$ cat src/rtl/ksa_4bit_if.sv
// ksa_4bit operand/result bundle.
// master drives operands, slave returns results.
interface ksa_4bit_if;
  logic [3:0] a;
  logic [3:0] b;
  logic       cin;
  logic       in_valid;
  logic [3:0] s;
  logic [3:0] c;
  logic       out_valid;

  modport master (
    output a, b, cin, in_valid,
    input  s, c, out_valid
  );

  modport slave (
    input  a, b, cin, in_valid,
    output s, c, out_valid
  );
endinterface

$ cat src/rtl/ksa_4bit.sv
// Registered 4-bit Kogge-Stone adder, two-level prefix tree.
// KSA4BIT_IN_REG_EN adds an input register (latency 2).
module ksa_4bit (
  input  logic       clk,
  input  logic       rst_n,
  ksa_4bit_if.slave  bus
);

  logic [3:0] op_a;
  logic [3:0] op_b;
  logic       op_cin;
  logic       op_vld;

`ifdef KSA4BIT_IN_REG_EN
  logic [3:0] a_d, a_q;
  logic [3:0] b_d, b_q;
  logic       cin_d, cin_q;
  logic       vin_d, vin_q;

  // Next values for the operand capture stage.
  always_comb begin
    a_d   = bus.a;
    b_d   = bus.b;
    cin_d = bus.cin;
    vin_d = bus.in_valid;
  end

  // Operand capture stage, cleared on reset.
  always_ff @(posedge clk) begin
    if (!rst_n) begin
      a_q   <= '0;
      b_q   <= '0;
      cin_q <= 1'b0;
      vin_q <= 1'b0;
    end else begin
      a_q   <= a_d;
      b_q   <= b_d;
      cin_q <= cin_d;
      vin_q <= vin_d;
    end
  end

  assign op_a   = a_q;
  assign op_b   = b_q;
  assign op_cin = cin_q;
  assign op_vld = vin_q;
`else
  assign op_a   = bus.a;
  assign op_b   = bus.b;
  assign op_cin = bus.cin;
  assign op_vld = bus.in_valid;
`endif

  logic [3:0] g;
  logic [3:0] p;
  logic [3:0] g1;
  logic [3:1] p1;
  logic [3:0] gc;
  logic [3:0] s_d, s_q;
  logic [3:0] c_d, c_q;
  logic       vld_d, vld_q;

  // Prefix tree: bit g/p, span-1 level, span-2 level, sum.
  always_comb begin
    g = op_a & op_b;
    p = op_a ^ op_b;

    // Level 1: bit 0 absorbs cin (position -1, P=0).
    g1[0] = g[0] | (p[0] & op_cin);
    g1[1] = g[1] | (p[1] & g[0]);
    p1[1] = p[1] & p[0];
    g1[2] = g[2] | (p[2] & g[1]);
    p1[2] = p[2] & p[1];
    g1[3] = g[3] | (p[3] & g[2]);
    p1[3] = p[3] & p[2];

    // Level 2: span 2; bit 3 node also
    // takes cin so depth stays at two.
    gc[0] = g1[0];
    gc[1] = g1[1] | (p1[1] & op_cin);
    gc[2] = g1[2] | (p1[2] & g1[0]);
    gc[3] = g1[3]
          | (p1[3] & g1[1])
          | (p1[3] & p1[1] & op_cin);

    c_d   = gc;
    s_d   = p ^ {gc[2:0], op_cin};
    vld_d = op_vld;
  end

  // Result register, updates every cycle.
  always_ff @(posedge clk) begin
    if (!rst_n) begin
      s_q   <= '0;
      c_q   <= '0;
      vld_q <= 1'b0;
    end else begin
      s_q   <= s_d;
      c_q   <= c_d;
      vld_q <= vld_d;
    end
  end

  assign bus.s         = s_q;
  assign bus.c         = c_q;
  assign bus.out_valid = vld_q;

endmodule

$ cat src/flat_wrapper.sv
// flat-port wrapper written by rule: the top's interface ports become plain ports
module ksa_4bit_flat 
  (clk, rst_n, bus_a, bus_b, bus_cin, bus_in_valid, bus_s, bus_c, bus_out_valid);
  ksa_4bit_if bus_i ();
  input  logic clk;
  input  logic rst_n;
  input wire logic [$bits(bus_i.a)-1:0] bus_a;
  input wire logic [$bits(bus_i.b)-1:0] bus_b;
  input wire logic [$bits(bus_i.cin)-1:0] bus_cin;
  input wire logic [$bits(bus_i.in_valid)-1:0] bus_in_valid;
  output wire logic [$bits(bus_i.s)-1:0] bus_s;
  output wire logic [$bits(bus_i.c)-1:0] bus_c;
  output wire logic [$bits(bus_i.out_valid)-1:0] bus_out_valid;
  assign bus_i.a = bus_a;
  assign bus_i.b = bus_b;
  assign bus_i.cin = bus_cin;
  assign bus_i.in_valid = bus_in_valid;
  assign bus_s = bus_i.s;
  assign bus_c = bus_i.c;
  assign bus_out_valid = bus_i.out_valid;
  ksa_4bit u_core (.clk(clk), .rst_n(rst_n), .bus(bus_i));
endmodule
$ cat config.mk
export PLATFORM = ihp-sg13g2
export DESIGN_NAME = ksa_4bit_flat
export DESIGN_NICKNAME = d
export VERILOG_FILES = /design/src/rtl/ksa_4bit_if.sv /design/src/rtl/ksa_4bit.sv /design/src/flat_wrapper.sv
export SDC_FILE = /design/constraint.sdc
export NUM_CORES = 1
export LEC_CHECK = 0
export ABC_AREA = 1
export BUFFER_PORTS_ARGS = -buffer_cell sg13g2_buf_2
export CAP_MARGIN = 20
export CORE_AREA = 20 20 83 86
export DETAILED_ROUTE_END_ITERATION = 8
export DIE_AREA = 0 0 103 106
export HOLD_SLACK_MARGIN = 0.08
export SYNTH_ARGS = -nofsm -noshare
export SYNTH_HDL_FRONTEND = slang
export SYNTH_SLANG_ARGS = --single-unit
$ cat constraint.sdc
create_clock -name clk -period 1.8 [get_ports clk]
set_input_delay 0.18 -clock clk [delete_from_list [all_inputs] [get_ports clk]]
set_output_delay 0.18 -clock clk [all_outputs]
set_load 0.005 [all_outputs]
# Yosys cells after proc, flatten, opt, wreduce, memory -nomap -nowiden
# Cells that the tools add are included.
[classes] bitwise_logic=23
[ops] operator="$and 1x1->1" n=12
[ops] operator="$or 1x1->1" n=8
[ops] operator="$xor 4x4->4" n=2
[ops] operator="$and 4x4->4" n=1
[totals] regBits=9 inputBits=12

# Longest topological paths before layout
# Gate-level depths: netlist of the first run.
[logic_depth] word_depth=6 mapped_depth=9

# Worst setup path before layout of the first run
# No wires, ideal clock.
[synth_path] path_type="input to register" start="input port bus_cin" end="register u_core.s_q[3] (netlist: u_core.bus.s[3])" setup_ps=118 arrival_time_ps=679 required_time_ps=1682 path_slack_ps=1003 stages=9 n_path_buf=0 path_cell_list="inv_4 > o21ai_1 > nand2_2 > nand2_2 > nand2_2 > nand2_2 > nand2_2 > nand2_1 > nor2_1"
[synth_between] elab_chain_len=5
[synth_rtl] element="from (decl)" line_no="flat_wrapper.sv:9" text="input wire logic [$bits(bus_i.cin)-1:0] bus_cin;"
[synth_rtl] element="$and 1x1->1" line_no="ksa_4bit.sv:69" text="g1[0] = g[0] | (p[0] & op_cin);"
[synth_rtl] element="$or 1x1->1" line_no="ksa_4bit.sv:69"
[synth_rtl] element="$and 1x1->1" line_no="ksa_4bit.sv:81" text="gc[2] = g1[2] | (p1[2] & g1[0]);"
[synth_rtl] element="$or 1x1->1" line_no="ksa_4bit.sv:81"
[synth_rtl] element="$xor 4x4->4" line_no="ksa_4bit.sv:87" text="s_d = p ^ {gc[2:0], op_cin};"
[synth_rtl] element="to (signal assigned)" line_no="ksa_4bit.sv:94" text="s_q <= '0;"
[synth_rtl] element="to (signal assigned)" line_no="ksa_4bit.sv:98" text="s_q <= s_d;"
[synth_rtl] element="to (decl)" line_no="ksa_4bit.sv:59" text="logic [3:0] s_d, s_q;"
# No other way between the ends.
# A chain may end at the register's enable or synchronous reset.

# Final worst setup path of the first run
[layout_path] start="input port bus_a[0]" end="register u_core.s_q[3] (netlist: u_core.bus.s[3])"
[layout_between] elab_chain_len=6 elab_cells_between_ends=7 classes_between="bitwise: 7"
[layout_rtl] element="from (decl)" line_no="flat_wrapper.sv:7" text="input wire logic [$bits(bus_i.a)-1:0] bus_a;"
[layout_rtl] element="$xor 4x4->4" line_no="ksa_4bit.sv:66" text="p = op_a ^ op_b;"
[layout_rtl] element="$and 1x1->1" line_no="ksa_4bit.sv:69"
[layout_rtl] element="$or 1x1->1 *" line_no="ksa_4bit.sv:69"
[layout_rtl] element="$and 1x1->1 *" line_no="ksa_4bit.sv:81"
[layout_rtl] element="$or 1x1->1 *" line_no="ksa_4bit.sv:81"
[layout_rtl] element="$xor 4x4->4 *" line_no="ksa_4bit.sv:87"
# Mark *: on every way between the ends. The rest lies on a longest branch, timed or not.

==> results.txt, run 1 <==
The total negative slack is 0 ps. For this run, the top clock speed supported by timing is 1.30 GHz. Entering global routing, the biggest net connects 8 pins. The count of standard-cell rows is 16. The initial utilization of the core area, before any placement, comes to 19.9%.

The share of the cycle needed by the critical path after routing is 42.7%. The die is 106 um tall. The number of detailed-route iterations in the first pass came out at 2. The proportion of netlist area held by the largest area contributor came out at 58.7%. The worst supply voltage drop on vdd came out at 0.000968 V. The root buffer cell chosen for the clock tree is sg13g2_buf_2. The run finished with clean final reports. The number of global-route vias before repair came out at 311. The final net count came out at 87. At the end of routability-driven placement, the weighted congestion stood at 0.489. The CTS sink count is 9. The required time of the critical path came out at 1840 ps. Once detailed placement completed, the half-perimeter wirelength came to 1240 um. Prior to clock tree synthesis, the placed netlist has a worst setup slack of 868 ps. The total of fill cells in the finished design is 274.

Port buffering added 20 buffers. The post-detailed-route DRC marker count came out at 0. The launching element type of the critical path is a primary input. The post-synthesis sequential area ratio came out at 58.7%. Setup repair after global routing left no endpoint under its margin. The overall routed net length is 1370 um. The core area came out at 0.00377 mm2. The clock tree buffer depth is 2. The hold violation total from the final report came out at 0. Dividing the detail-routed via count by the number of cells gives 4.15.

The routed design could run at a clock period as short as 768 ps. Summing every instance area after synthesis gives 751 um2. The post-cts resize count came out at 0. Data arrives at the worst endpoint at 810 ps.

The worst setup path is captured at a register. sg13g2_dfrbpq_1 takes more of the synthesized area than any other cell. Across every metal layer, demand over resource in global routing totals 1.97%. After global routing the overflow that remains totals 0. The start-to-end type of the worst setup path is in -> reg. The final total power came out at 0.415 mW. The number of tapcells is 0. The worst-case hold slack is 168 ps. The Yosys warning count is 1.

Along the worst path, the maximum fanout reaches 3. The clock transition at the register clock pins on the worst setup and hold paths after CTS is 50 ps. The total count of max-transition violations in the final report was 0. The area growth from synthesis to layout came out at 36.2%. The cell count after synthesis came out at 42.

The max-fanout violation count came out at 0. The number of design-rule violations left by the first detailed-router iteration is 11. The slowest stage of the critical path is the sg13g2_o21ai_1 cell. Pin placement for this block handled 21 I/O pins. The number of inserted diodes is 0.

Dividing the synthesized area by the synthesized cell count gives 17.9 um2. The number of antenna violations at the first check in global routing came out at 0. Across all layers, the routed design uses 307 vias. The hold-fix buffer count after cts came out at 0. The cell area after placement came out at 991 um2.

The unique cell type count in the Yosys netlist came out at 15. The analysis attributes to cell leakage a power of 174 nW. Setup violations remaining at the end of the flow were counted as 0. By instance count, the cell type seen most on the critical path is sg13g2_nand2_2. The floorplan die width is 103 um.

The worst max-slew margin expressed relative to the limit is 93.4%. The post-CTS setup buffer count is 0. The number of levels in the clock H-tree came out at 1. The largest incremental delay on the critical path came out at 150 ps. The post-route worst setup slack is 1030 ps. The ratio of cells with drive above 1 in the final layout came out at 41.9%. The CTS tree is done. Dividing the detail-routed wire length by the instance count gives 18.5 um. The clock buffer count from CTS came out at 3. The min-delay analysis places its worst path in the category in -> reg. The full die area is 0.0109 mm2. The number of maximum-capacitance violations is 0. The power density over cell area is 406 mW/mm2. The slew at the pin closest to its max-slew limit came out at 165 ps. Walking the worst path, the cells encountered are buf_2, nor2_2, o21ai_1, nand2_2, nand2_2, nand2_2, nand2_2, nand2_2, nand2_1, nor2_1. After routing the design area is 0.00102 mm2. The flip-flop and latch count after synthesis is 9. The remaining number of nets flagged by the antenna check after routing came out at 0. The global-route wire length before repair came out at 2070 um.

Yosys attributes the largest share of cell area to sg13g2_dfrbpq_1 (59%), sg13g2_nand2_2 (7.2%), sg13g2_nand2_1 (5.8%), sg13g2_xor2_1 (5.8%), sg13g2_o21ai_1 (4.8%).
## synth_stat cells, drive strengths merged
cell type  number
dfrbpq          9
nor2            3
inv             3
nand2          11
a21oi           4
o21ai           4
tiehi           1
xor2            3
nand2b          1
nor2b           2
and2            1
## metal layers
layer   global-route usage (%)  vias to the layer above  wire length [um]
Metal1                       -                      194                 -
Metal2                    5.98                      113               833
Metal5                       0                        -                 0
Metal4                       0                        0                 0
Metal3                    2.47                        0               539
## sequential cells by signal, summed over array words and instances (netlist names)
name / flops
u_core.bus.c: 4
u_core.bus.out_valid: 1
u_core.bus.s: 4
## critical path: cells and delay by family
kind | cells | cell delay [ps]
and+or+nand+nor | 8 | 420
AOI/OAI and AO/OA | 1 | 150
buffers and inverters | 1 | 60
## cells by family after synthesis
| family | after synthesis | share of synthesized area (%) |
|---|---|---|
| simple gates | 18 | 21.3 |
| other cells | 1 | 0.966 |
| flops | 9 | 58.7 |
| buf+inv | 3 | 2.90 |
| compound gates | 8 | 10.4 |
| xor+xnor | 3 | 5.80 |
## final timing paths
check / depth (start not counted) / slack, ps / to / startpoint
worst min-delay path: 3 / 170 / u_core.bus.out_valid / bus_in_valid
worst max-delay path: 10 / 1030 / u_core.bus.s[3] / bus_a[0]
## area by class of cell
class	instances	area (um2)	area share, %
Clock buffer	3	27.2	2.66
Clock inverter	1	5.44	0.532
Inverter	3	21.8	2.13
Multi-Input combinational cell	29	281	27.5
Sequential cell	9	441	43.1
Tie cell	9	65.3	6.38
Timing Repair Buffer	20	181	17.7
## stage by stage
| stage | instances | util, % |
|---|---|---|
| after floorplan | 50 | - |
| after global placement | 70 | 26.3 |
| after detailed placement | 70 | 26.3 |
| after CTS | 74 | 27.1 |
| after global routing | 74 | 27.1 |
| final | 74 | 27.1 |
## where the power goes
part | switching (mW) | internal, mW
registers | 0.00191 | 0.288
logic | 0.0269 | 0.0259
clock network | 0.0379 | 0.0346
## placed cells by master, fill, tap and decap left out, drive strengths merged
cell type	count
nor2	3
a21oi	4
inv	4
o21ai	4
nor2b	2
tiehi	9
buf	23
and2	1
nand2	11
dfrbpq	9
xor2	3
nand2b	1
(Power assumes the default switching activity.)
==> run 2, diff against run 1 <==
clock period = 0.8 ns   (was 1.8 ns; I/O delays follow)
==> run 2 against run 1 <==
  * Worst setup slack worse by 840 ps
  * Wire length is 2.0% higher
  * First-iteration DRC count is 82% higher
  * Power is 130% higher
  * Die area stayed put
==> results.txt, run 2 (synthesis gave the netlist of run 1 again) <==
The timing-limited maximum frequency is 1.64 GHz. In the layout the commonest cells are sg13g2_buf_2 (23), sg13g2_dfrbpq_1 (9), sg13g2_tiehi (9). The full die area is 0.0109 mm2. The CTS tree is done. The floorplan die width came out at 103 um. Counting I/O delays and the setup requirement, the final critical path takes 610 ps. The path class of the tightest hold or removal check is in -> reg. Using the TritonRoute via totals, the vias-per-cell ratio works out to 4.29. For the pin with the worst max-slew slack, the measured transition is 130 ps.

The cell area after placement is 0.00101 mm2. The count of standard-cell rows came out at 16. The mean routed wirelength per cell came out at 18.2 um. The total of fill cells in the finished design came out at 273.

Setup violations remaining at the end of the flow were counted as 0. The number of tapcells came out at 0. Leaving out fill and tap cells, the most frequent cell in the layout is sg13g2_buf_2. The total count of max-transition violations in the final report is 0. In this run the remaining antenna-violating nets after routing total 0. The area growth from synthesis to layout came out at 40.3%. The first detailed-routing pass took 4 iterations.

The weighted congestion reported at the end of routability-driven placement is 0.489. The worst max-slew margin expressed relative to the limit is 94.8%. Setup repair after global routing left no endpoint under its margin. The max-fanout violation count came out at 0.

The first routing iteration left 20 violations. The ratio of cells with drive above 1 in the final layout is 40.3%. The area of all placed cells without fillers came out at 0.00105 mm2. The number of antenna violations at the first check in global routing is 0. The number of top-level design ports is 21.

The core area is 0.00377 mm2. The hold violation total from the final report is 0. Dividing total power by cell area gives a power density of 895 mW/mm2. In the detailed route, the total length drawn on Metal4 is 0 um.

The number of global-route vias before repair is 346. The run finished with clean final reports. The post-detailed-placement half-perimeter wirelength came out at 1220 um. The starting density of the core came out at 19.9%. The final total power is 0.944 mW. The post-detailed-route DRC marker count came out at 0. VDD sags by at most 0.00208 V.

The number of antenna diodes in the final layout is 0. The clock passes through at most 2 buffers. The start-to-end type of the worst setup path is in -> reg.

Entering global routing, the biggest net connects 8 pins. The data arrival time of the worst path came out at 660 ps. For this run, the post-layout net count is 90.

The number of maximum-capacitance violations is 0. STA classifies the critical path startpoint as a primary input. The global-route wire length before repair came out at 2220 um. The routed length on Metal3 is 565 um. The length of routed wiring on Metal2 is 834 um. The leakage power summed over all cells came out at 172 nW.

Clock-pin slew was measured on the worst setup and hold paths at 50 ps. Data on the critical path is required at its endpoint by 850 ps. The CTS sink count came out at 9. The total negative slack came out at 0 ps. STA classifies the critical path endpoint as a register. The overall routed net length is 1400 um. CTS built an H-tree with a depth of 1. The detailed router placed 330 vias in this run.

The clock buffer count from CTS came out at 3. Dividing the final minimum period by the clock period gives 76.2%. The vertical extent of the die came out at 106 um. The root buffer cell chosen for the clock tree is sg13g2_buf_2. The number of port buffers came out at 20.

The largest fanout of any net on the critical path came out at 3. The total overflow reported by the global router is 0. Along the worst hold path, the cell count comes to 3. The overall track demand over capacity in global routing came out at 2.05%.
-- run 2: critical path: stages --
cell            delay, ps
sg13g2_buf_2           60
sg13g2_inv_4           30
sg13g2_o21ai_1        130
sg13g2_nand2_2         80
sg13g2_nand2_2         40
sg13g2_nand2_2         60
sg13g2_nand2_2         50
sg13g2_nand2_2         50
sg13g2_nand2_1         40
sg13g2_nor2_1          30
-- run 2: final cells by class --
cell class	count	area, um2	area share [%]
clock buffers	3	27.2	2.58
clock inverters	1	5.44	0.516
inverters	3	21.8	2.07
multi-input cells	29	281	26.7
flip-flops and latches	9	441	41.8
tie cells	9	65.3	6.20
repair buffers	23	212	20.1
-- run 2: power by group --
part           switching [mW]  internal (mW)  total [mW]
logic                  0.0604         0.0634       0.124
registers             0.00441          0.647       0.652
clock network          0.0901         0.0780       0.168
total                   0.155          0.789       0.944
-- run 2: per-layer routing --
metal	part of all wire [%]	vias up	global-route usage, %
Metal2	60	131	6.30
Metal5	0	-	0
Metal1	-	199	-
Metal4	0	0	0
Metal3	40	0	2.50
-- run 2: final timing paths --
kind / to / startpoint
worst max-delay path: u_core.bus.s[3] / bus_cin
worst min-delay path: u_core.bus.s[0] / bus_cin
-- run 2: repair_timing --
action,in CTS,in global routing
endpoints found under the hold margin,1,0
resized for setup,0,0
hold buffers,1,0
setup buffers,0,0
-- run 2: metrics by stage --
| step | cells | setup slack [ps] | hold slack (ps) | util, % |
|---|---|---|---|---|
| floorplan | 50 | 103 | 159 | - |
| global placement | 72 | 27.6 | 234 | 26.6 |
| detailed placement | 72 | 19.9 | 232 | 26.6 |
| CTS | 77 | 192 | 91.4 | 27.9 |
| global route | 77 | 121 | 95.7 | 27.9 |
| finish | 77 | 190 | 94.7 | 27.9 |
